--- config.mk ---
export PLATFORM = asap7
export DESIGN_NAME = load_store_unit_flat
export DESIGN_NICKNAME = d
export VERILOG_FILES = /design/src/rtl/load_store_unit_if.sv /design/src/rtl/load_store_unit.sv /design/src/flat_wrapper.sv
export SDC_FILE = /design/constraint.sdc
export NUM_CORES = 1
export LEC_CHECK = 0
export ABC_AREA = 0
export BUFFER_PORTS_ARGS = -buffer_cell BUFx2_ASAP7_75t_R
export CAP_MARGIN = 20
export CORE_MARGIN = 1
export CORE_UTILIZATION = 45
export CORNER = WC
export DETAILED_ROUTE_END_ITERATION = 8
export GPL_ROUTABILITY_DRIVEN = 1
export PLACE_DENSITY = 0.7
export SLEW_MARGIN = 10
export SYNTH_ARGS = -nofsm -noshare
export SYNTH_HDL_FRONTEND = slang
export SYNTH_SLANG_ARGS = --single-unit
--- constraint.sdc ---
# times in ps, capacitances in fF
create_clock -name clk -period 550 [get_ports clk]
set_clock_uncertainty 15 [all_clocks]
set_input_delay 55 -clock clk [delete_from_list [all_inputs] [get_ports clk]]
set_output_delay 55 -clock clk [all_outputs]
set_load 2 [all_outputs]
--- src/rtl/load_store_unit_if.sv ---
// Request/response handshake and word-memory bus between the MEM stage,
// the load/store unit and the data memory.
interface load_store_unit_if;
  logic        req_valid;
  logic        req_ready;
  logic        req_we;
  logic [1:0]  req_size;
  logic        req_unsigned;
  logic [31:0] req_addr;
  logic [31:0] req_wdata;
  logic        resp_valid;
  logic        resp_ready;
  logic [31:0] resp_rdata;
  logic        resp_err;
  logic [31:0] dm_addr;
  logic [31:0] dm_wd;
  logic        dm_we;
  logic [31:0] dm_rd;

  modport slave (
    input  req_valid, req_we, req_size, req_unsigned, req_addr, req_wdata,
    input  resp_ready, dm_rd,
    output req_ready, resp_valid, resp_rdata, resp_err,
    output dm_addr, dm_wd, dm_we
  );

  modport master (
    output req_valid, req_we, req_size, req_unsigned, req_addr, req_wdata,
    output resp_ready, dm_rd,
    input  req_ready, resp_valid, resp_rdata, resp_err,
    input  dm_addr, dm_wd, dm_we
  );
endinterface

--- src/rtl/load_store_unit.sv ---
// Memory-stage load/store unit: word-index translation, sub-word extension,
// read-modify-write for byte/half stores and alignment/range error checking.
module load_store_unit #(
  parameter int DM_WORDS = 32
) (
  input logic clk,
  input logic rst,
  load_store_unit_if.slave bus
);

  typedef enum logic [1:0] {IDLE, ACCESS, WRITE, RESP} state_t;

  state_t      state;
  logic        we_q;
  logic [1:0]  size_q;
  logic        unsigned_q;
  logic [1:0]  lane_q;
  logic [15:0] wdata_q;
  logic [31:0] addr_q;
  logic [31:0] wd_q;
  logic        we_out_q;
  logic        resp_valid_q;
  logic [31:0] resp_rdata_q;
  logic        resp_err_q;

  logic        req_err;
  logic [7:0]  lane_byte;
  logic [15:0] lane_half;
  logic [31:0] load_data;
  logic [31:0] merged;

  always_comb begin
    req_err = 1'b0;
    if (bus.req_size == 2'b11) req_err = 1'b1;
    if (bus.req_size == 2'b01 && bus.req_addr[0]) req_err = 1'b1;
    if (bus.req_size == 2'b10 && bus.req_addr[1:0] != 2'b00) req_err = 1'b1;
    if ({2'b00, bus.req_addr[31:2]} >= 32'(DM_WORDS)) req_err = 1'b1;
  end

  always_comb begin
    lane_byte = bus.dm_rd[{lane_q, 3'b000} +: 8];
    lane_half = lane_q[1] ? bus.dm_rd[31:16] : bus.dm_rd[15:0];
    case (size_q)
      2'b00:   load_data = unsigned_q ? {24'h0, lane_byte} : {{24{lane_byte[7]}}, lane_byte};
      2'b01:   load_data = unsigned_q ? {16'h0, lane_half} : {{16{lane_half[15]}}, lane_half};
      default: load_data = bus.dm_rd;
    endcase
  end

  // The merge word is the current memory word with only the addressed lane(s) replaced.
  always_comb begin
    merged = bus.dm_rd;
    if (size_q == 2'b00)
      merged[{lane_q, 3'b000} +: 8] = wdata_q[7:0];
    else
      merged[{lane_q[1], 4'b0000} +: 16] = wdata_q;
  end

  always_ff @(posedge clk) begin
    if (rst) begin
      state        <= IDLE;
      we_q         <= 1'b0;
      size_q       <= 2'b00;
      unsigned_q   <= 1'b0;
      lane_q       <= 2'b00;
      wdata_q      <= 16'h0;
      addr_q       <= 32'h0;
      wd_q         <= 32'h0;
      we_out_q     <= 1'b0;
      resp_valid_q <= 1'b0;
      resp_rdata_q <= 32'h0;
      resp_err_q   <= 1'b0;
    end else begin
      case (state)
        IDLE: begin
          if (bus.req_valid) begin
            we_q       <= bus.req_we;
            size_q     <= bus.req_size;
            unsigned_q <= bus.req_unsigned;
            lane_q     <= bus.req_addr[1:0];
            wdata_q    <= bus.req_wdata[15:0];
            if (req_err) begin
              state        <= RESP;
              resp_valid_q <= 1'b1;
              resp_err_q   <= 1'b1;
              resp_rdata_q <= 32'h0;
            end else begin
              state    <= ACCESS;
              addr_q   <= {2'b00, bus.req_addr[31:2]};
              we_out_q <= bus.req_we && bus.req_size == 2'b10;
              wd_q     <= (bus.req_we && bus.req_size == 2'b10) ? bus.req_wdata : 32'h0;
            end
          end
        end
        ACCESS: begin
          if (we_q && size_q != 2'b10) begin
            state    <= WRITE;
            wd_q     <= merged;
            we_out_q <= 1'b1;
          end else begin
            state        <= RESP;
            resp_valid_q <= 1'b1;
            resp_rdata_q <= we_q ? 32'h0 : load_data;
            addr_q       <= 32'h0;
            wd_q         <= 32'h0;
            we_out_q     <= 1'b0;
          end
        end
        WRITE: begin
          state        <= RESP;
          resp_valid_q <= 1'b1;
          resp_rdata_q <= 32'h0;
          addr_q       <= 32'h0;
          wd_q         <= 32'h0;
          we_out_q     <= 1'b0;
        end
        RESP: begin
          if (bus.resp_ready) begin
            state        <= IDLE;
            resp_valid_q <= 1'b0;
            resp_rdata_q <= 32'h0;
            resp_err_q   <= 1'b0;
          end
        end
        default: state <= IDLE;
      endcase
    end
  end

  // Gating with rst keeps a write from committing at the same edge that resets the unit.
  assign bus.req_ready  = (state == IDLE) && !rst;
  assign bus.dm_we      = we_out_q && !rst;
  assign bus.dm_addr    = addr_q;
  assign bus.dm_wd      = wd_q;
  assign bus.resp_valid = resp_valid_q;
  assign bus.resp_rdata = resp_rdata_q;
  assign bus.resp_err   = resp_err_q;

endmodule

--- src/flat_wrapper.sv ---
// flat-port wrapper written by rule: the top's interface ports become plain ports
module load_store_unit_flat 
#(
  parameter int DM_WORDS = 32
)
  (clk, rst, bus_req_valid, bus_req_we, bus_req_size, bus_req_unsigned, bus_req_addr, bus_req_wdata, bus_resp_ready, bus_dm_rd, bus_req_ready, bus_resp_valid, bus_resp_rdata, bus_resp_err, bus_dm_addr, bus_dm_wd, bus_dm_we);
  load_store_unit_if bus_i ();
  input logic clk;
  input logic rst;
  input wire logic [$bits(bus_i.req_valid)-1:0] bus_req_valid;
  input wire logic [$bits(bus_i.req_we)-1:0] bus_req_we;
  input wire logic [$bits(bus_i.req_size)-1:0] bus_req_size;
  input wire logic [$bits(bus_i.req_unsigned)-1:0] bus_req_unsigned;
  input wire logic [$bits(bus_i.req_addr)-1:0] bus_req_addr;
  input wire logic [$bits(bus_i.req_wdata)-1:0] bus_req_wdata;
  input wire logic [$bits(bus_i.resp_ready)-1:0] bus_resp_ready;
  input wire logic [$bits(bus_i.dm_rd)-1:0] bus_dm_rd;
  output wire logic [$bits(bus_i.req_ready)-1:0] bus_req_ready;
  output wire logic [$bits(bus_i.resp_valid)-1:0] bus_resp_valid;
  output wire logic [$bits(bus_i.resp_rdata)-1:0] bus_resp_rdata;
  output wire logic [$bits(bus_i.resp_err)-1:0] bus_resp_err;
  output wire logic [$bits(bus_i.dm_addr)-1:0] bus_dm_addr;
  output wire logic [$bits(bus_i.dm_wd)-1:0] bus_dm_wd;
  output wire logic [$bits(bus_i.dm_we)-1:0] bus_dm_we;
  assign bus_i.req_valid = bus_req_valid;
  assign bus_i.req_we = bus_req_we;
  assign bus_i.req_size = bus_req_size;
  assign bus_i.req_unsigned = bus_req_unsigned;
  assign bus_i.req_addr = bus_req_addr;
  assign bus_i.req_wdata = bus_req_wdata;
  assign bus_i.resp_ready = bus_resp_ready;
  assign bus_i.dm_rd = bus_dm_rd;
  assign bus_req_ready = bus_i.req_ready;
  assign bus_resp_valid = bus_i.resp_valid;
  assign bus_resp_rdata = bus_i.resp_rdata;
  assign bus_resp_err = bus_i.resp_err;
  assign bus_dm_addr = bus_i.dm_addr;
  assign bus_dm_wd = bus_i.dm_wd;
  assign bus_dm_we = bus_i.dm_we;
  load_store_unit #(.DM_WORDS(DM_WORDS)) u_core (.clk(clk), .rst(rst), .bus(bus_i));
endmodule
--- asap7_excerpts/config.mk ---
# Some lines of asap7/config.mk
# The design's config.mk overrides what is set with ?=.
export DONT_USE_CELLS          = *x1p*_ASAP7* *xp*_ASAP7*
export DONT_USE_CELLS          += SDF* ICG*
export MIN_ROUTING_LAYER       ?= M2
export MIN_CLK_ROUTING_LAYER   ?= M4
export MAX_ROUTING_LAYER       ?= M7
--- asap7_excerpts/tech.lef ---
# Some lines of asap7/lef/asap7_tech_1x_201209.lef
LAYER M1
  TYPE ROUTING ;
  DIRECTION VERTICAL ;
  PITCH 0.036 ;
  WIDTH 0.018 ;
END M1
LAYER M2
  TYPE ROUTING ;
  DIRECTION HORIZONTAL ;
  WIDTH 0.018 ;
  PITCH 0.045 0.036 ;
END M2
LAYER M3
  TYPE ROUTING ;
  DIRECTION VERTICAL ;
  PITCH 0.036 ;
  WIDTH 0.018 ;
END M3
LAYER M4
  TYPE ROUTING ;
  DIRECTION HORIZONTAL ;
  PITCH 0.048 ;
  WIDTH 0.024 ;
END M4
LAYER M5
  TYPE ROUTING ;
  DIRECTION VERTICAL ;
  PITCH 0.048 ;
  WIDTH 0.024 ;
END M5
LAYER M6
  TYPE ROUTING ;
  DIRECTION HORIZONTAL ;
  PITCH 0.064 ;
  WIDTH 0.032 ;
END M6
LAYER M7
  TYPE ROUTING ;
  DIRECTION VERTICAL ;
  PITCH 0.064 ;
  WIDTH 0.032 ;
  TYPE ROUTING ;
  DIRECTION VERTICAL ;
END M7
# Some lines of asap7/lef/asap7sc7p5t_28_R_1x_220121a.lef
SITE asap7sc7p5t
  CLASS CORE ;
  SIZE 0.054 BY 0.270 ;
END asap7sc7p5t
--- asap7_excerpts/setRC.tcl ---
# Some lines of asap7/setRC.tcl
# Resistance in kohm and capacitance in fF, per um of wire. Final timing uses extracted values instead.
set_layer_rc -layer M2 -resistance 4.62311E-02 -capacitance 1.84542E-01
set_layer_rc -layer M3 -resistance 3.63251E-02 -capacitance 1.53955E-01
set_layer_rc -layer M4 -resistance 2.03083E-02 -capacitance 1.89434E-01
set_layer_rc -layer M5 -resistance 1.93005E-02 -capacitance 1.71593E-01
set_layer_rc -layer M6 -resistance 1.18619E-02 -capacitance 1.76146E-01
set_layer_rc -layer M7 -resistance 1.25311E-02 -capacitance 1.47030E-01
set_wire_rc -signal -resistance 3.23151E-02 -capacitance 1.73323E-01
set_wire_rc -clock -resistance 5.13971E-02 -capacitance 1.44549E-01
--- asap7_excerpts/cells.lib ---
/* Excerpt of the cell library that the flow read, with its values unchanged. Cells: for some kinds
   of gate, the type with the most total area after synthesis of the first run. Some cells of the
   worst setup path after layout of the first run are included. Some of that path's arcs have their
   delay table, with only the index points near the path's slews and loads. Of an arc's conditions,
   only those that set its delay on the path are kept. Units and nominal conditions, the same in
   each file, are given once. Everything else is left out. */
/* asap7/lib/NLDM/asap7sc7p5t_AO_RVT_SS_nldm_211120.lib.gz */
library (asap7sc7p5t_AO_RVT_SS_nldm_211120) {
  delay_model : table_lookup;
  capacitive_load_unit (1,ff);
  leakage_power_unit : "1pW";
  time_unit : "1ps";
  voltage_unit : "1V";
  input_threshold_pct_fall : 50;
  input_threshold_pct_rise : 50;
  nom_temperature : 100;
  nom_voltage : 0.63;
  output_threshold_pct_fall : 50;
  output_threshold_pct_rise : 50;
  slew_lower_threshold_pct_fall : 10;
  slew_lower_threshold_pct_rise : 10;
  slew_upper_threshold_pct_fall : 90;
  slew_upper_threshold_pct_rise : 90;
  operating_conditions (PVT_0P63V_100C) {
    process : 1;
    temperature : 100;
    voltage : 0.63;
  }
  lu_table_template (delay_template_7x7_x1) {
    variable_1 : input_net_transition;
    variable_2 : total_output_net_capacitance;
  }
  cell (AO221x1_ASAP7_75t_R) {
    area : 0.1458;
    pin (Y) {
      direction : output;
      function : "(A1 * A2) + (B1 * B2) + (C)";
      max_capacitance : 46.08;
      timing () {
        related_pin : "A2";
        timing_sense : positive_unate;
        timing_type : combinational;
        when : "(A1 * B1 * !B2 * !C)";
        cell_rise (delay_template_7x7_x1) {
          index_1 ("160, 320");
          index_2 ("11.52, 23.04");
          values ( \
            "143.576, 217.527", \
            "166.062, 240.478" \
          );
        }
      }
    }
    pin (A1) {
      direction : input;
      capacitance : 0.437155;
    }
    pin (A2) {
      direction : input;
      capacitance : 0.404668;
    }
    pin (B1) {
      direction : input;
      capacitance : 0.483656;
    }
    pin (B2) {
      direction : input;
      capacitance : 0.451061;
    }
    pin (C) {
      direction : input;
      capacitance : 0.447895;
    }
  }
  cell (AO32x1_ASAP7_75t_R) {
    area : 0.11664;
    leakage_power () {
      value : 1602.66;
    }
    pin (Y) {
      direction : output;
      function : "(A1 * A2 * A3) + (B1 * B2)";
      max_capacitance : 46.08;
    }
    pin (A1) {
      direction : input;
      capacitance : 0.466978;
    }
    pin (A2) {
      direction : input;
      capacitance : 0.382854;
    }
    pin (A3) {
      direction : input;
      capacitance : 0.431154;
    }
    pin (B1) {
      direction : input;
      capacitance : 0.415392;
    }
    pin (B2) {
      direction : input;
      capacitance : 0.373094;
    }
  }
}
/* asap7/lib/NLDM/asap7sc7p5t_INVBUF_RVT_SS_nldm_220122.lib.gz */
library (asap7sc7p5t_INVBUF_RVT_SS_nldm_211120) {
  lu_table_template (delay_template_7x7_x1) {
    variable_1 : input_net_transition;
    variable_2 : total_output_net_capacitance;
  }
  cell (BUFx2_ASAP7_75t_R) {
    area : 0.0729;
    leakage_power () {
      value : 1885.9;
    }
    pin (Y) {
      direction : output;
      function : "A";
      max_capacitance : 92.16;
      timing () {
        related_pin : "A";
        timing_sense : positive_unate;
        timing_type : combinational;
        cell_rise (delay_template_7x7_x1) {
          index_1 ("20, 40");
          index_2 ("11.52, 23.04, 46.08");
          values ( \
            "63.53, 100.531, 174.337", \
            "70.2806, 107.291, 181.112" \
          );
        }
      }
    }
    pin (A) {
      direction : input;
      capacitance : 0.5065;
    }
  }
  cell (INVx1_ASAP7_75t_R) {
    area : 0.04374;
    leakage_power () {
      value : 707.158;
    }
    pin (Y) {
      direction : output;
      function : "!A";
      max_capacitance : 46.08;
    }
    pin (A) {
      direction : input;
      capacitance : 0.578766;
    }
  }
}
/* asap7/lib/NLDM/asap7sc7p5t_OA_RVT_SS_nldm_211120.lib.gz */
library (asap7sc7p5t_OA_RVT_SS_nldm_211120) {
  cell (OA211x2_ASAP7_75t_R) {
    area : 0.11664;
    leakage_power () {
      value : 2244.72;
    }
    pin (Y) {
      direction : output;
      function : "(A1 * B * C) + (A2 * B * C)";
      max_capacitance : 92.16;
    }
    pin (A1) {
      direction : input;
      capacitance : 0.452518;
    }
    pin (A2) {
      direction : input;
      capacitance : 0.481403;
    }
    pin (B) {
      direction : input;
      capacitance : 0.364942;
    }
    pin (C) {
      direction : input;
      capacitance : 0.375156;
    }
  }
}
/* asap7/lib/NLDM/asap7sc7p5t_SEQ_RVT_SS_nldm_220123.lib */
library (asap7sc7p5t_SEQ_RVT_SS_nldm_220123) {
  lu_table_template (delay_template_7x7) {
    variable_1 : input_net_transition;
    variable_2 : total_output_net_capacitance;
  }
  cell (DFFHQNx1_ASAP7_75t_R) {
    area : 0.2916;
    leakage_power () {
      value : 3148.24;
    }
    pin (QN) {
      direction : output;
      function : "IQN";
      max_capacitance : 46.08;
      timing () {
        related_pin : "CLK";
        timing_sense : non_unate;
        timing_type : rising_edge;
        cell_fall (delay_template_7x7) {
          index_1 ("20, 40, 80");
          index_2 ("1.44, 2.88, 5.76");
          values ( \
            "82.6789, 95.7604, 114.813", \
            "89.5065, 102.591, 121.647", \
            "100.137, 113.216, 132.27" \
          );
        }
      }
    }
    pin (CLK) {
      direction : input;
      capacitance : 0.446638;
    }
    pin (D) {
      direction : input;
      capacitance : 0.524726;
    }
    ff (IQN,IQNN) {
      clocked_on : "CLK";
      next_state : "!D";
    }
  }
}
/* asap7/lib/NLDM/asap7sc7p5t_SIMPLE_RVT_SS_nldm_211120.lib.gz */
library (asap7sc7p5t_SIMPLE_RVT_SS_nldm_211120) {
  lu_table_template (delay_template_7x7_x1) {
    variable_1 : input_net_transition;
    variable_2 : total_output_net_capacitance;
  }
  cell (NOR2x1_ASAP7_75t_R) {
    area : 0.08748;
    pin (Y) {
      direction : output;
      function : "(!A * !B)";
      max_capacitance : 46.08;
      timing () {
        related_pin : "B";
        timing_sense : negative_unate;
        timing_type : combinational;
        cell_fall (delay_template_7x7_x1) {
          index_1 ("160, 320");
          index_2 ("0.72, 1.44");
          values ( \
            "38.4387, 48.4326", \
            "53.7454, 67.3051" \
          );
        }
      }
    }
    pin (A) {
      direction : input;
      capacitance : 0.940205;
    }
    pin (B) {
      direction : input;
      capacitance : 0.955654;
    }
  }
  cell (XOR2x2_ASAP7_75t_R) {
    area : 0.16038;
    pin (Y) {
      direction : output;
      function : "(A * !B) + (!A * B)";
      max_capacitance : 92.16;
      timing () {
        related_pin : "B";
        timing_sense : negative_unate;
        timing_type : combinational;
        when : "A";
        cell_rise (delay_template_7x7_x1) {
          index_1 ("40, 80, 160");
          index_2 ("1.44, 2.88");
          values ( \
            "59.9333, 65.8999", \
            "69.838, 75.7896", \
            "83.8464, 89.8655" \
          );
        }
      }
    }
    pin (A) {
      direction : input;
      capacitance : 0.847255;
    }
    pin (B) {
      direction : input;
      capacitance : 0.901156;
    }
  }
}
# --- After elaboration in Yosys (flattened, before gate mapping) ---
# Cells that the tools add are included.
# W data, S select, Z words.
op_classes:
  n_shift: 5
  n_reduce_logical: 18
  n_lt_le_gt_ge: 1
  mul: 0
  n_mux: 41
  addsub: 2
  n_div: 0
  eq_ne: 13
  bitwise: 0
ops:
  columns: ["op", "count"]
  rows:
  - ["$mux W32", 15]
  - ["$pmux W32 S3", 2]
  - ["$pmux W32 S4", 1]
  - ["$bwmux W32", 2]
  - ["$pmux W32 S2", 1]
  - ["$shift A16 B7 Y32 const A", 1]
  - ["$shift A8 B7 Y32 const A", 1]
  - ["$shiftx A16 B7 Y32", 1]
  - ["$shiftx A32 B6 Y8", 1]
  - ["$shiftx A8 B7 Y32", 1]
  - ["$ge A30 B6 Y1 const B", 1]
  - ["$mux W16", 1]
  - ["$neg A5 Y7", 2]
  - ["$mux W1", 12]
  - ["$reduce_and A4 Y1", 3]
  - ["$ne A2 B2 Y1 const B", 5]
  - ["$eq A2 B2 Y1 const B", 4]
  - ["$pmux W2 S4", 1]
  - ["$eq A2 B1 Y1 const B", 3]
  - ["$logic_and A1 B1 Y1", 6]
  - ["$mux W2", 3]
  - ["$logic_not A2 Y1", 2]
  - ["$pmux W1 S4", 1]
  - ["$reduce_and A2 Y1", 2]
  - ["7 further kinds", 8]
word_totals:
  register_bits: 123
  latch_bits: 0
  mem_bits_ro: 0
  n_memories: 0
  mem_bits_rw: 0
  word_cells: 92
  inputBits: 104

# --- Longest topological paths before layout ---
# Gate-level depths: netlist of the first run.
depth:
  ltp_word: 8
  ltp_mapped: 9
  mapped_depth_nobuf: 5

# --- Least setup slack after synthesis of the first run ---
# Ideal clock, no wire load.
synth_path:
  path_kind: "flip-flop to flip-flop"
  startpoint: "reg u_core.lane_q[1]"
  endpoint: "reg u_core.resp_rdata_q[22] (netlist: u_core.bus.resp_rdata[22])"
  path_stages_with_launch: 10
  period_less_slack_ps: 474.1
  slack_ps: 75.9
  n_path_buf: 4
  t_arrival_ps: 431.5
  setup_time_ps: 27.6
  path_cell_list: "DFFHQNx1 > BUFx3 > INVx1 > OA211x2 > OA33x2 > BUFx3 > BUFx4f > OAI21x1 > AO32x1 > BUFx2"
synth_via:
  elab_chain_cells: 6
  elab_cells_between_ends: 8
  classes_between: "shift: 1; mux: 7"
synth_lines:
  columns: ["item", "line_no", "text"]
  rows:
  - ["from (decl)", "load_store_unit.sv:17", "logic [1:0] lane_q;"]
  - ["from (signal assigned)", "load_store_unit.sv:80", "lane_q <= bus.req_addr[1:0];"]
  - ["$shiftx A32 B6 Y8 / $mux W16 (equally long branches)", "load_store_unit.sv:41, load_store_unit.sv:42", null]
  - ["$mux W32 (on tied branches)", "load_store_unit.sv:44, load_store_unit.sv:45", null]
  - ["$pmux W32 S2 *", "load_store_unit.sv:43", "case (size_q)"]
  - ["$mux W32 *", "load_store_unit.sv:103", "resp_rdata_q <= we_q ? 32'h0 : load_data;"]
  - ["$mux W32 *", "load_store_unit.sv:96", "if (we_q && size_q != 2'b10) begin"]
  - ["$pmux W32 S4 *", "load_store_unit.sv:74", "case (state)"]
  - ["to (signal assigned)", "load_store_unit.sv:103", null]
  - ["to (decl)", "load_store_unit.sv:23", "logic [31:0] resp_rdata_q;"]
# Mark *: on every way between the ends. The rest lies on a longest branch, timed or not. The select of a mux whose other input is x is not followed.
# A chain may end at the register's enable or synchronous reset.

# --- Final worst setup path of the first run ---
layout_path:
  startpoint: "reg u_core.state[1]"
  endpoint: "reg u_core.addr_q[5] (netlist: u_core.bus.dm_addr[5])"
layout_via:
  elab_chain_cells: 3
  elab_cells_between_ends: 9
  classes_between: "eq/ne: 5; mux: 1; reduce/logical: 3"
layout_lines:
  columns: ["item", "line_no", "text"]
  rows:
  - ["from (decl)", "load_store_unit.sv:13", "state_t state;"]
  - ["from (signal assigned)", "load_store_unit.sv:61", "state <= IDLE;"]
  - ["from (signal assigned)", "load_store_unit.sv:83", "state <= RESP;"]
  - ["from (signal assigned)", "load_store_unit.sv:88", "state <= ACCESS;"]
  - ["$eq A2 B1 Y1 (tied with other cells)", "load_store_unit.sv:74", null]
  - ["$ne A2 B2 Y1 (no source line) / $reduce_bool A3 Y1 (equally long branches)", null, null]
  - ["$reduce_and A4 Y1 (no source line)", null, null]
  - ["to (signal assigned)", "load_store_unit.sv:89", "addr_q <= {2'b00, bus.req_addr[31:2]};"]
  - ["to (decl)", "load_store_unit.sv:19", "logic [31:0] addr_q;"]
# Parallel ways exist; a longest one is shown, timed or not.

# --- Use of the excerpt's cells after synthesis of the first run ---
synth_cell_usage:
  columns: ["lib_cell", "count", "area_um2"]
  rows:
  - ["DFFHQNx1", 121, 35.284]
  - ["OA211x2", 67, 7.815]
  - ["BUFx2", 101, 7.363]
  - ["AO32x1", 63, 7.348]
  - ["INVx1", 144, 6.299]
  - ["NOR2x1", 39, 3.412]
  - ["AO221x1", 7, 1.021]
  - ["XOR2x2", 1, 0.160]
  - ["other types (31)", 316, 33.447]
  - ["all cells", 859, 102.147]

# --- Cell delays on the worst setup path of the routed design of the first run ---
# Extracted parasitics: loads include the wires, and delays are computed at the effective capacitance, not at the whole load.
layout_path_start:
  path_kind: "flip-flop to flip-flop"
  launch_clock_arrival_ps: 122.3
layout_arcs:
  columns: ["lib_cell", "pins", "edges", "input_wire_delay_ps", "input_slew_ps", "fanout", "load_fF", "arc_delay_ps", "out_arrival_ps"]
  rows:
  - ["DFFHQNx1", "CLK -> QN", "rise -> fall", 0.0, 22.1, 7, 5.43, 113.2, 235.5]
  - ["XOR2x2", "B -> Y", "fall -> rise", 0.3, 80.9, 2, 1.23, 69.1, 304.9]
  - ["BUFx2", "A -> Y", "rise -> rise", 0.1, 20.1, 40, 26.63, 104.8, 409.8]
  - ["AO221x1", "A2 -> Y", "rise -> rise", 2.6, 211.5, 12, 13.09, 159.6, 572.0]
  - ["NOR2x1", "B -> Y", "rise -> fall", 3.2, 203.6, 1, 0.66, 41.7, 616.9]
layout_path_end:
  t_arrival_ps: 617.0
  t_required_ps: 643.1
  slack_ps: 26.1

==> results.ini, run 1 <==
[clocking]
numCtsBuffers=17
clock_tree.htree_level_count=4
clock_path_buffers=2
cts_tree=done
path_clk_slew_ps=22
tritoncts_sink_count=121
cts-root-buf=BUFx4_ASAP7_75t_R
postCtsSetupRepairBufs=0
clk-insertion-delay-late_ps=123

[drt]
drt-m2-wl_um=995
wire_per_inst_um=2.23
wl_m4_um=290
drt.antenna.violating_nets=0
routed.top_layer=M5
drt-pass1-iter-count=4
avgViaCountPerCell=7.21
m3_routed_wl_um=1210
drcViolationCount=0
dr_total_vias=8506
drt_iter0_markers=331
drt-total-wl_um=2630

[finish]
finished_core_util_pct=55.1
areaGrowthSynthToFinish_pct=20.3
drive_above_1_share_pct=46.2
num-nets-final=1161
count_of_antenna_diodes_in_the_layout=0

[timing]
fmaxAchievable_mhz=1910
finalSetupViolations=0
finalSetupTns_ps=0
slew_headroom_pct=32.5
post-route-period-util_pct=95.2
worst_slew_pin_slew_ps=216
period_needed_ps=524
slew_viol_final=0
rsz0062_at_grt=no
hold_viol_final=0

[status]
status=finished, final reports clean

[power]
power.net_switching_mw=0.198
clock_power_share_pct=40.9
power_density_nw_per_um2=5910
p_sw_share_pct=27.3
max-vdd-ir-drop_mv=2.25
power_frac_comb_pct=25.6
p_seq_share_pct=33.5
power.leakage_nw=1550
internal_power_mw=0.526

[place]
portBuffers=201
gp_congestion=0.573
hpwl_um=1920

[yosys]
ys_ff_latch=121
synth_ff_type=DFFHQNx1_ASAP7_75t_R
share_of_flip_flops_with_an_asynchronous_set_or_reset_pct=0
synth.lib_cells_used.distinct=39
mapped_avg_cell_area_um2=0.119
ys_warn_count=1
ys_seq_area_share_pct=34.5
netlist_area_um2=102
post_synth_inst_count=859

[hold_path]
hold_path_depth=5
hold_end=u_core.bus.resp_rdata[6]$_SDFFE_PP0P_
timing.hold.worst.start=bus_dm_rd[6]
hp-class=in2reg

[worst_setup_path]
cp_data_required_time_ps=643
startpoint_type=flip-flop
ff2ff_path_depth=4
path_max_fanout=40
rr_startpoint=u_core.state[1]$_SDFFE_PP0P_
worst_ep_arrival_time_ps=617
crit_path_end_kind=flip-flop
critical_path.reg2reg.endpoint=u_core.bus.dm_addr[5]$_SDFFE_PP0P_
timing.setup.critical_path_class=reg2reg
reg2reg_slack_ps=26

[floorplanning]
area_of_the_die_um2=291
die_height_um=17.1
initial_utilization_pct=45.8
die_w_um=17.1
core_um2=223
core.rowCount=55
io_pins=204

[grt]
grt_pass1_vias=7827
grt_start_max_net_pins=45
grt_util_all_layers_pct=10.7
grt.overflow.total=0
grt_first_pass_wirelength_um=3950

[flow_run]
cap_viol_max_count=0

sequential cells by signal, summed over array words and instances (netlist names):
name,flops
u_core.state,2
u_core.we_out_q,1
u_core.bus.dm_addr,30
u_core.lane_q,2
u_core.bus.resp_valid,1
u_core.wdata_q,16
u_core.we_q,1
u_core.bus.dm_wd,32
u_core.unsigned_q,1
u_core.bus.resp_err,1
u_core.size_q,2
u_core.bus.resp_rdata,32
critical path, cell delays in order, from the launching register on:
cell	delay, ps
DFFHQNx1_ASAP7_75t_R	113
XOR2x2_ASAP7_75t_R	69
BUFx2_ASAP7_75t_R	105
AO221x1_ASAP7_75t_R	160
NOR2x1_ASAP7_75t_R	42
power by group through the flow:
stage	sequential [mW]	clock (mW)	combinational, mW
after floorplan	0.247	0	0.168
after global placement	0.250	0	0.173
after detailed placement	0.250	0	0.173
after CTS	0.243	0.298	0.184
after global routing	0.244	0.305	0.194
final	0.243	0.297	0.186
cell families (layout without fill, tap and decap cells):
family,Yosys count,count (layout),share of synthesized area [%]
AOI/OAI and AO/OA,262,263,29.0
xor gates and xnor gates,1,1,0.157
buffers and inverters,290,498,19.4
DFF,121,121,34.5
other,1,2,0.0428
and+or+nand+nor,184,184,16.9
through the flow:
step / std cells / hold slack, ps / power, mW / cell area, um2 / worst slack, ps
finish: 1179 / 3.26 / 0.726 / 123 / 26.1
global route: 1179 / 0.321 / 0.743 / 123 / 5.93
CTS: 1175 / 0.518 / 0.725 / 123 / 2.29
detailed placement: 1043 / 62.0 / 0.423 / 108 / 10.7
global placement: 1043 / 61.0 / 0.422 / 108 / 19.1
floorplan: 860 / 59.1 / 0.416 / 102 / 75.9
synth_stat cells, types with 2 or more instances:
library cell | n | share of area [%]
NAND2x1_ASAP7_75t_R | 35 | 3.0
AO221x1_ASAP7_75t_R | 7 | 1.0
OAI21x1_ASAP7_75t_R | 38 | 4.3
OA211x2_ASAP7_75t_R | 67 | 7.7
AO21x1_ASAP7_75t_R | 46 | 3.9
BUFx4f_ASAP7_75t_R | 3 | 0.34
OR5x2_ASAP7_75t_R | 5 | 0.64
OR3x1_ASAP7_75t_R | 48 | 4.1
AOI21x1_ASAP7_75t_R | 2 | 0.23
OR4x1_ASAP7_75t_R | 10 | 1.0
BUFx5_ASAP7_75t_R | 5 | 0.57
OA21x2_ASAP7_75t_R | 22 | 2.2
NOR2x1_ASAP7_75t_R | 39 | 3.3
AO32x1_ASAP7_75t_R | 63 | 7.2
AND3x1_ASAP7_75t_R | 3 | 0.26
BUFx3_ASAP7_75t_R | 3 | 0.26
AND4x1_ASAP7_75t_R | 2 | 0.20
OR2x4_ASAP7_75t_R | 9 | 1.0
OR2x2_ASAP7_75t_R | 19 | 1.6
NOR3x1_ASAP7_75t_R | 5 | 0.79
AO22x1_ASAP7_75t_R | 8 | 1.0
OAI22x1_ASAP7_75t_R | 3 | 0.43
BUFx2_ASAP7_75t_R | 101 | 7.2
OR4x2_ASAP7_75t_R | 2 | 0.23
INVx1_ASAP7_75t_R | 144 | 6.2
AND2x2_ASAP7_75t_R | 5 | 0.43
BUFx6f_ASAP7_75t_R | 33 | 4.7
DFFHQNx1_ASAP7_75t_R | 121 | 35
final cells by class:
class / instances / area [um2]
clock inverter: 6 / 0.598
fill: 1206 / 100
inverter: 144 / 6.31
multi-input combinational: 448 / 47.2
tie: 2 / 0.0875
clock buffer: 25 / 6.40
timing repair buffer: 323 / 23.7
sequential: 121 / 35.3
tap: 110 / 3.21
cell usage in the layout, fill, tap and decap left out, drive strengths merged:
cell type / count
OR3: 48
OAI22: 3
AO21: 47
AO221: 8
OR5: 5
OA211: 67
AO211: 1
AND2: 5
OAI21: 38
NOR3: 5
OR2: 28
AND5: 1
OA21: 22
AOI21: 2
AND4: 2
AND3: 3
NAND2: 36
BUF: 348
AO32: 63
NOR2: 39
XOR2: 1
OA31: 1
OA22: 1
OR4: 12
AOI211: 1
INV: 150
AO22: 8
TIELO: 2
OA33: 1
DFFHQN: 121
layer usage:
metal,GRT usage [%],vias to the layer above
M1,-,3283
M2,25.3,4401
M3,20.4,675
M4,3.37,147
M5,3.58,0
M6,0,0
M7,0,-
worst max path at each step:
stage,to,cells after the start,slack [ps],start
after floorplan,u_core.bus.resp_rdata[22]$_SDFFE_PP0P_,9,76,u_core.lane_q[1]$_SDFFE_PP0P_
after global routing,u_core.bus.dm_addr[5]$_SDFFE_PP0P_,4,6,u_core.state[1]$_SDFFE_PP0P_
after global placement,u_core.bus.dm_addr[12]$_SDFFE_PP0P_,4,19,u_core.state[1]$_SDFFE_PP0P_
after detailed placement,u_core.bus.dm_addr[25]$_SDFFE_PP0P_,4,11,u_core.state[1]$_SDFFE_PP0P_
final,u_core.bus.dm_addr[5]$_SDFFE_PP0P_,4,26,u_core.state[1]$_SDFFE_PP0P_
after CTS,u_core.bus.dm_addr[27]$_SDFFE_PP0P_,4,2,u_core.state[1]$_SDFFE_PP0P_
timing repair:
| action | in CTS | in global routing |
|---|---|---|
| gates resized for setup | 0 | 0 |
| endpoints found under the setup margin | 0 | 25 |
| hold buffers | 101 | 3 |
| endpoints found under the hold margin | 88 | 3 |
No activity file was read; power rests on OpenSTA's default activity.
==> run 2, diff against run 1 <==
CTS_CLUSTER_DIAMETER = 10   (was unset)
PLACE_DENSITY = unset   (was 0.7)
PLACE_DENSITY_LB_ADDON = 0.25   (was unset)
==> run 2 against run 1 <==
Core utilization is 0.38 points lower. Non-clock buffer count did not move. Critical endpoint is now u_core.bus.dm_wd[13]$_SDFFE_PP0P_. Sequential share of layout area increased by 0.20 points.
==> results.ini, run 2 (synthesized netlist as in run 1, its figures left out) <==
[drt]
drt_iter0_markers=357  ; +7.9%
drt-pass1-iter-count=4  ; unchanged
drt-total-wl_um=2660  ; +0.84%
drt.antenna.violating_nets=0  ; unchanged
dr_total_vias=8573  ; +0.79%
drcViolationCount=0  ; unchanged
avgViaCountPerCell=7.26  ; +0.62%
wire_per_inst_um=2.25  ; +0.66%

[place]
portBuffers=201  ; unchanged
gp_congestion=0.567  ; -1.1%
pre_cts_ws_ps=5.85  ; -4.83 ps
hpwl_um=1910  ; -0.74%

[grt]
grt_first_pass_wirelength_um=3960  ; +0.46%
grt_util_all_layers_pct=10.7  ; +0.022 points
grt_pass1_vias=7951  ; +1.6%
grt_start_max_net_pins=43  ; -4.4%
grt.overflow.total=0  ; unchanged

[worst_setup_path]
worst_ep_arrival_time_ps=620  ; +3 ps
path_max_fanout=16  ; -60%
timing.setup.critical_path_class=reg2reg
startpoint_type=flip-flop
cp_data_required_time_ps=647  ; +4 ps
crit_path_end_kind=flip-flop

[finish]
final_common_cell=BUFx2_ASAP7_75t_R
areaGrowthSynthToFinish_pct=19.5
num-nets-final=1162  ; +0.086%
commonest_non_fill_non_tap_cells_in_the_layout=BUFx2_ASAP7_75t_R (317), INVx1_ASAP7_75t_R (143), DFFHQNx1_ASAP7_75t_R (119)
drive_above_1_share_pct=46.4  ; +0.19 points
count_of_antenna_diodes_in_the_layout=0  ; unchanged

[timing]
slew_viol_final=0  ; unchanged
hold_viol_final=0  ; unchanged
finalSetupViolations=0  ; unchanged
rsz0062_at_grt=no
period_needed_ps=523  ; -0.799 ps
post-route-period-util_pct=95.1  ; -0.15 points
postLayoutSetupSlackWorst_ps=26.9  ; +0.799 ps
fmaxAchievable_mhz=1910  ; +0.15%
hold-worst-slack_ps=4.25  ; +0.987 ps
slew_headroom_pct=33.2  ; +0.67 points
worst_slew_pin_slew_ps=214  ; -2.14 ps
finalSetupTns_ps=0  ; unchanged

[clocking]
path_clk_slew_ps=23  ; about the same
numCtsBuffers=17  ; unchanged
postCtsSetupRepairBufs=0  ; unchanged
clock_path_buffers=2  ; unchanged
cts-root-buf=BUFx4_ASAP7_75t_R
tritoncts_sink_count=121  ; unchanged
clock_tree.htree_level_count=4  ; unchanged
clk-insertion-delay-late_ps=123  ; about the same
cts_tree=done

[floorplanning]
core.rowCount=55  ; unchanged
die_height_um=17.1  ; unchanged
area_of_the_die_um2=291  ; unchanged
initial_utilization_pct=45.8  ; unchanged
io_pins=204  ; unchanged
core_um2=223  ; unchanged
die_w_um=17.1  ; unchanged

[power]
max-vdd-ir-drop_mv=2.06  ; -8.5%
power_density_nw_per_um2=5470  ; -7.4%
power.leakage_nw=1510  ; -2.5%

[flow_run]
cap_viol_max_count=0  ; unchanged

[hold_path]
hp-class=in2reg

[status]
status=finished, final reports clean

==> run 2: cell count changes in the layout (fill, tap and decap cells not counted), sizes merged <==
cell	change
AO21	+1
BUF	-5
CKINVDC	+3
INV	+3
==> run 2: where the power goes <==
part           total [mW]  leakage (nW)  internal, mW  switching, mW
Combinational       0.186          1080        0.0890         0.0962
Clock               0.238           109         0.137          0.101
Sequential          0.243           322         0.234        0.00818
==> run 2: stage by stage <==
stage	instance area, um2	util, %	power (mW)	std cells
floorplan	102	-	0.416	860
global placement	108	48.5	0.423	1042
detailed placement	108	48.5	0.423	1042
CTS	122	54.6	0.666	1178
global route	122	54.7	0.686	1181
finish	122	54.7	0.667	1181
==> run 2: repair_timing <==
action | CTS | global route
hold buffers | 104 | 1
cloned | 0 | 2
setup endpoints to repair | 17 | 54
gates resized for setup | 0 | 2
endpoints found under the hold margin | 90 | 1
pin swaps | 1 | 2
==> run 2: path summary, 6_finish.rpt <==
| kind | from | endpoint | slack [ps] | depth (start not counted) |
|---|---|---|---|---|
| setup reg to reg | u_core.state[1]$_SDFFE_PP0P_ | u_core.bus.dm_wd[13]$_SDFFE_PP0P_ | 27 | 5 |
| setup / recovery | u_core.state[1]$_SDFFE_PP0P_ | u_core.bus.dm_wd[13]$_SDFFE_PP0P_ | 27 | 5 |
| hold reg to reg | u_core.bus.resp_rdata[1]$_SDFFE_PP0P_ | u_core.bus.resp_rdata[1]$_SDFFE_PP0P_ | 62 | 1 |
| hold / removal | bus_req_size[0] | u_core.size_q[0]$_SDFFE_PP0P_ | 4 | 3 |
==> run 2: worst max-delay path, stage by stage (launching register included) <==
cell and delay, ps:
DFFHQNx1_ASAP7_75t_R 113, NAND2x1_ASAP7_75t_R 54, OR3x1_ASAP7_75t_R 55, OR4x2_ASAP7_75t_R 103
AO21x1_ASAP7_75t_R 99, OA211x2_ASAP7_75t_R 69
==> run 2: area by class of cell <==
class	instances	area (um2)
clock inverter	12	1.87
fill	1240	101
clock buffer	20	4.21
multi-input combinational	449	47.3
sequential	121	35.3
tie	2	0.0875
timing repair buffer	323	23.7
tap	110	3.21
inverter	144	6.31
==> run 2: per-layer routing <==
layer	GRT usage [%]	routed length, um	up-vias	part of all wire, %
M1	-	-	3288	-
M6	0	0	0	0
M4	3.32	279	152	11
M5	3.83	151	0	5.7
M2	25.3	1010	4489	38
M7	0	0	-	0
M3	20.3	1220	644	46
==> run 3, diff against run 2 <==
ABC_AREA = 1   (was 0)
HOLD_SLACK_MARGIN = 12.0   (was unset)
==> run 3 against run 2 <==
Fmax about the same. Design area increased by 23%. Sequential power down 5%. Largest power group is now the clock network. Combinational power is 15% higher. Synthesized cell count rose by 16%.
==> results.ini, run 3 <==
[status]
status=finished, final reports clean

[clocking]
post_cts.resized_instances=0  ; unchanged
numCtsBuffers=17  ; unchanged
tritoncts_sink_count=121  ; unchanged
path_clk_slew_ps=24  ; +2 ps
cts_tree=done
clk-insertion-delay-late_ps=126  ; +3 ps
cts-root-buf=BUFx4_ASAP7_75t_R
clock_tree.htree_level_count=4  ; unchanged
clock_path_buffers=2  ; unchanged

[floorplanning]
die_w_um=18.2  ; +6.6%
core_um2=257  ; +15%
area_of_the_die_um2=331  ; +14%
initial_utilization_pct=45.9  ; +0.10 points
io_pins=204  ; unchanged
core.rowCount=59  ; +7.3%
die_height_um=18.2  ; +6.6%

[yosys]
netlist_area_um2=118  ; +16%
synth.area.top_cells=DFFHQNx1_ASAP7_75t_R (30%), OAI21x1_ASAP7_75t_R (13%), AOI21x1_ASAP7_75t_R (10%)
yosys.area.top_type_share_pct=29.9  ; -4.7 points
ys_warn_count=1  ; unchanged
ys_ff_latch=121  ; unchanged
ys_seq_area_share_pct=29.9  ; -4.7 points
netlist.top_cell.by_area=DFFHQNx1_ASAP7_75t_R
share_of_flip_flops_with_an_asynchronous_set_or_reset_pct=0  ; unchanged
post_synth_most_frequent_cells=INVx1_ASAP7_75t_R (150), OAI21x1_ASAP7_75t_R (134), DFFHQNx1_ASAP7_75t_R (121)
synth_most_common_cell=INVx1_ASAP7_75t_R
post_synth_inst_count=999  ; +16%
synth_ff_type=DFFHQNx1_ASAP7_75t_R
synth.lib_cells_used.distinct=29  ; -26%
mapped_avg_cell_area_um2=0.118  ; -0.57%

[timing]
finalSetupTns_ps=0  ; unchanged
finalSetupViolations=0  ; unchanged
period_needed_ps=523  ; +0.167 ps
fmaxAchievable_mhz=1910  ; about the same
hold_viol_final=0  ; unchanged
worst_slew_pin_slew_ps=264  ; +50.1 ps
post-route-period-util_pct=95.1  ; about the same
rsz0062_at_grt=no
postLayoutSetupSlackWorst_ps=26.8  ; -0.167 ps
slew_viol_final=0  ; unchanged
slew_headroom_pct=17.5  ; -16 points

[finish]
num-nets-final=1434  ; +23%
final_common_cell=BUFx2_ASAP7_75t_R
register_area_um2=35.3  ; unchanged
commonest_non_fill_non_tap_cells_in_the_layout=BUFx2_ASAP7_75t_R (375), INVx1_ASAP7_75t_R (147), OAI21x1_ASAP7_75t_R (134)
num-fill-cells=1393  ; +12%
count_of_antenna_diodes_in_the_layout=0  ; unchanged
multi_input_comb_area_um2=70.2  ; +48%
drive_above_1_share_pct=39.1  ; -7.3 points
areaGrowthSynthToFinish_pct=27.5
stdcell_area_um2=151  ; +23%

[worst_setup_path]
cp_data_required_time_ps=654  ; +7 ps
worst_ep_arrival_time_ps=627  ; +7 ps
crit_chain=NOR2x1, INVx1, NAND2x2, AND2x2, BUFx2, NAND2x1, OAI21x1, NAND3x1, AOI21x1, BUFx2
most_used_cell_cp=BUFx2_ASAP7_75t_R
cp_slowest_stage_delay_ps=100  ; -13 ps
critical_path.startpoint=u_core.state[0]$_SDFFE_PP0P_
rr_startpoint=u_core.state[0]$_SDFFE_PP0P_
timing.setup.critical_path_class=reg2reg
crit_buf_inv=3  ; +3
path_max_fanout=14  ; -2
critical-path-top-delay-family=simple AND/OR/NAND/NOR gates
crit_path_end_kind=flip-flop
startpoint_type=flip-flop
cpMaxStageDelayCell=DFFHQNx1_ASAP7_75t_R

[hold_path]
hp-class=in2reg
timing.hold.worst.start=bus_dm_rd[14]

[flow_run]
cap_viol_max_count=0  ; unchanged

[power]
max-vdd-ir-drop_mv=2.21  ; +7.5%
power.leakage_nw=1880  ; +25%
power_density_nw_per_um2=4600  ; -16%
design_power_total_mw=0.693  ; +3.9%

[drt]
drt-pass1-iter-count=4  ; unchanged
drt.antenna.violating_nets=0  ; unchanged
wire_per_inst_um=2.14  ; -4.8%
drt-total-wl_um=3130  ; +18%
drcViolationCount=0  ; unchanged
avgViaCountPerCell=6.85  ; -5.6%
drt_iter0_markers=193  ; -46%
dr_total_vias=10000  ; +17%

[place]
area_post_placement_um2=134  ; +24%
portBuffers=201  ; unchanged
pre_cts_ws_ps=33.0  ; +27.2 ps
hpwl_um=2340  ; +22%
gp_congestion=0.573  ; +1.2%

[grt]
grt_start_max_net_pins=53  ; +23%
grt_pass1_vias=9099  ; +14%
grt_util_all_layers_pct=11.4  ; +0.61 points
grt_first_pass_wirelength_um=4730  ; +19%
grt.overflow.total=0  ; unchanged

[run 3: cell count changes after synthesis, moves of 47 or more]
cell / change
OAI21x1_ASAP7_75t_R: +96
OR3x1_ASAP7_75t_R: -47
OA211x2_ASAP7_75t_R: -66
OA21x2_ASAP7_75t_R: +51
AOI21x1_ASAP7_75t_R: +101
AO32x1_ASAP7_75t_R: -56
NAND2x1_ASAP7_75t_R: +76
[run 3: where the power goes]
part / switching [mW] / total [mW] / internal (mW)
registers: 0.00731 / 0.230 / 0.223
logic: 0.132 / 0.214 / 0.0808
clock network: 0.102 / 0.248 / 0.146
[run 3: through the flow]
stage          std cells  hold slack (ps)  util (%)
4_1_cts             1448             12.1      58.2
3_3_place_gp        1280             64.6      51.9
2_1_floorplan       1000             57.1         -
6_report            1461             17.1      58.5
3_5_place_dp        1280             64.7      51.9
5_1_grt             1461             12.3      58.5
[run 3: repair_timing]
item,CTS,global route
endpoints found under the hold margin,95,12
hold buffers,136,11
endpoints found under the setup margin,0,12
setup buffers,0,2
[run 3: area by class of cell]
| class | instances | area share [%] |
|---|---|---|
| multi-input cells | 648 | 46.6 |
| clock inverters | 12 | 1.10 |
| repair buffers | 387 | 19.0 |
| tie cells | 2 | 0.0581 |
| well taps | 118 | 2.29 |
| flip-flops and latches | 121 | 23.5 |
| clock buffers | 20 | 2.95 |
| inverters | 153 | 4.51 |
[run 3: cell families after synthesis]
group / share of synthesized area, %
AO/OA/AOI/OAI: 36.9
buffers and inverters: 10.7
flip-flops: 29.9
other: 0.0370
AND/OR/NAND/NOR: 22.6
[run 3: routing by layer]
layer / GRT usage (%) / wire, um / up-vias
M2: 26.1 / 1170 / 5358
M5: 3.08 / 132 / 0
M7: 0 / 0 / -
M3: 23.0 / 1540 / 586
M1: - / - / 3934
M4: 3.07 / 278 / 131
M6: 0 / 0 / 0
[run 3: final timing paths]
check,end,slack [ps],depth (start not counted)
min,u_core.bus.resp_rdata[14]$_SDFFE_PP0P_,17,5
max,u_core.bus.dm_wd[22]$_SDFFE_PP0P_,27,10
min reg2reg,u_core.bus.resp_valid$_SDFFE_PP0P_,65,1
max reg2reg,u_core.bus.dm_wd[22]$_SDFFE_PP0P_,27,10
[run 3: worst register-to-register path, stage delays in order, from the launching register on]
cell	delay, ps
DFFHQNx1_ASAP7_75t_R	100
NOR2x1_ASAP7_75t_R	39
INVx1_ASAP7_75t_R	49
NAND2x2_ASAP7_75t_R	43
AND2x2_ASAP7_75t_R	46
BUFx2_ASAP7_75t_R	65
NAND2x1_ASAP7_75t_R	44
OAI21x1_ASAP7_75t_R	25
NAND3x1_ASAP7_75t_R	30
AOI21x1_ASAP7_75t_R	19
BUFx2_ASAP7_75t_R	42
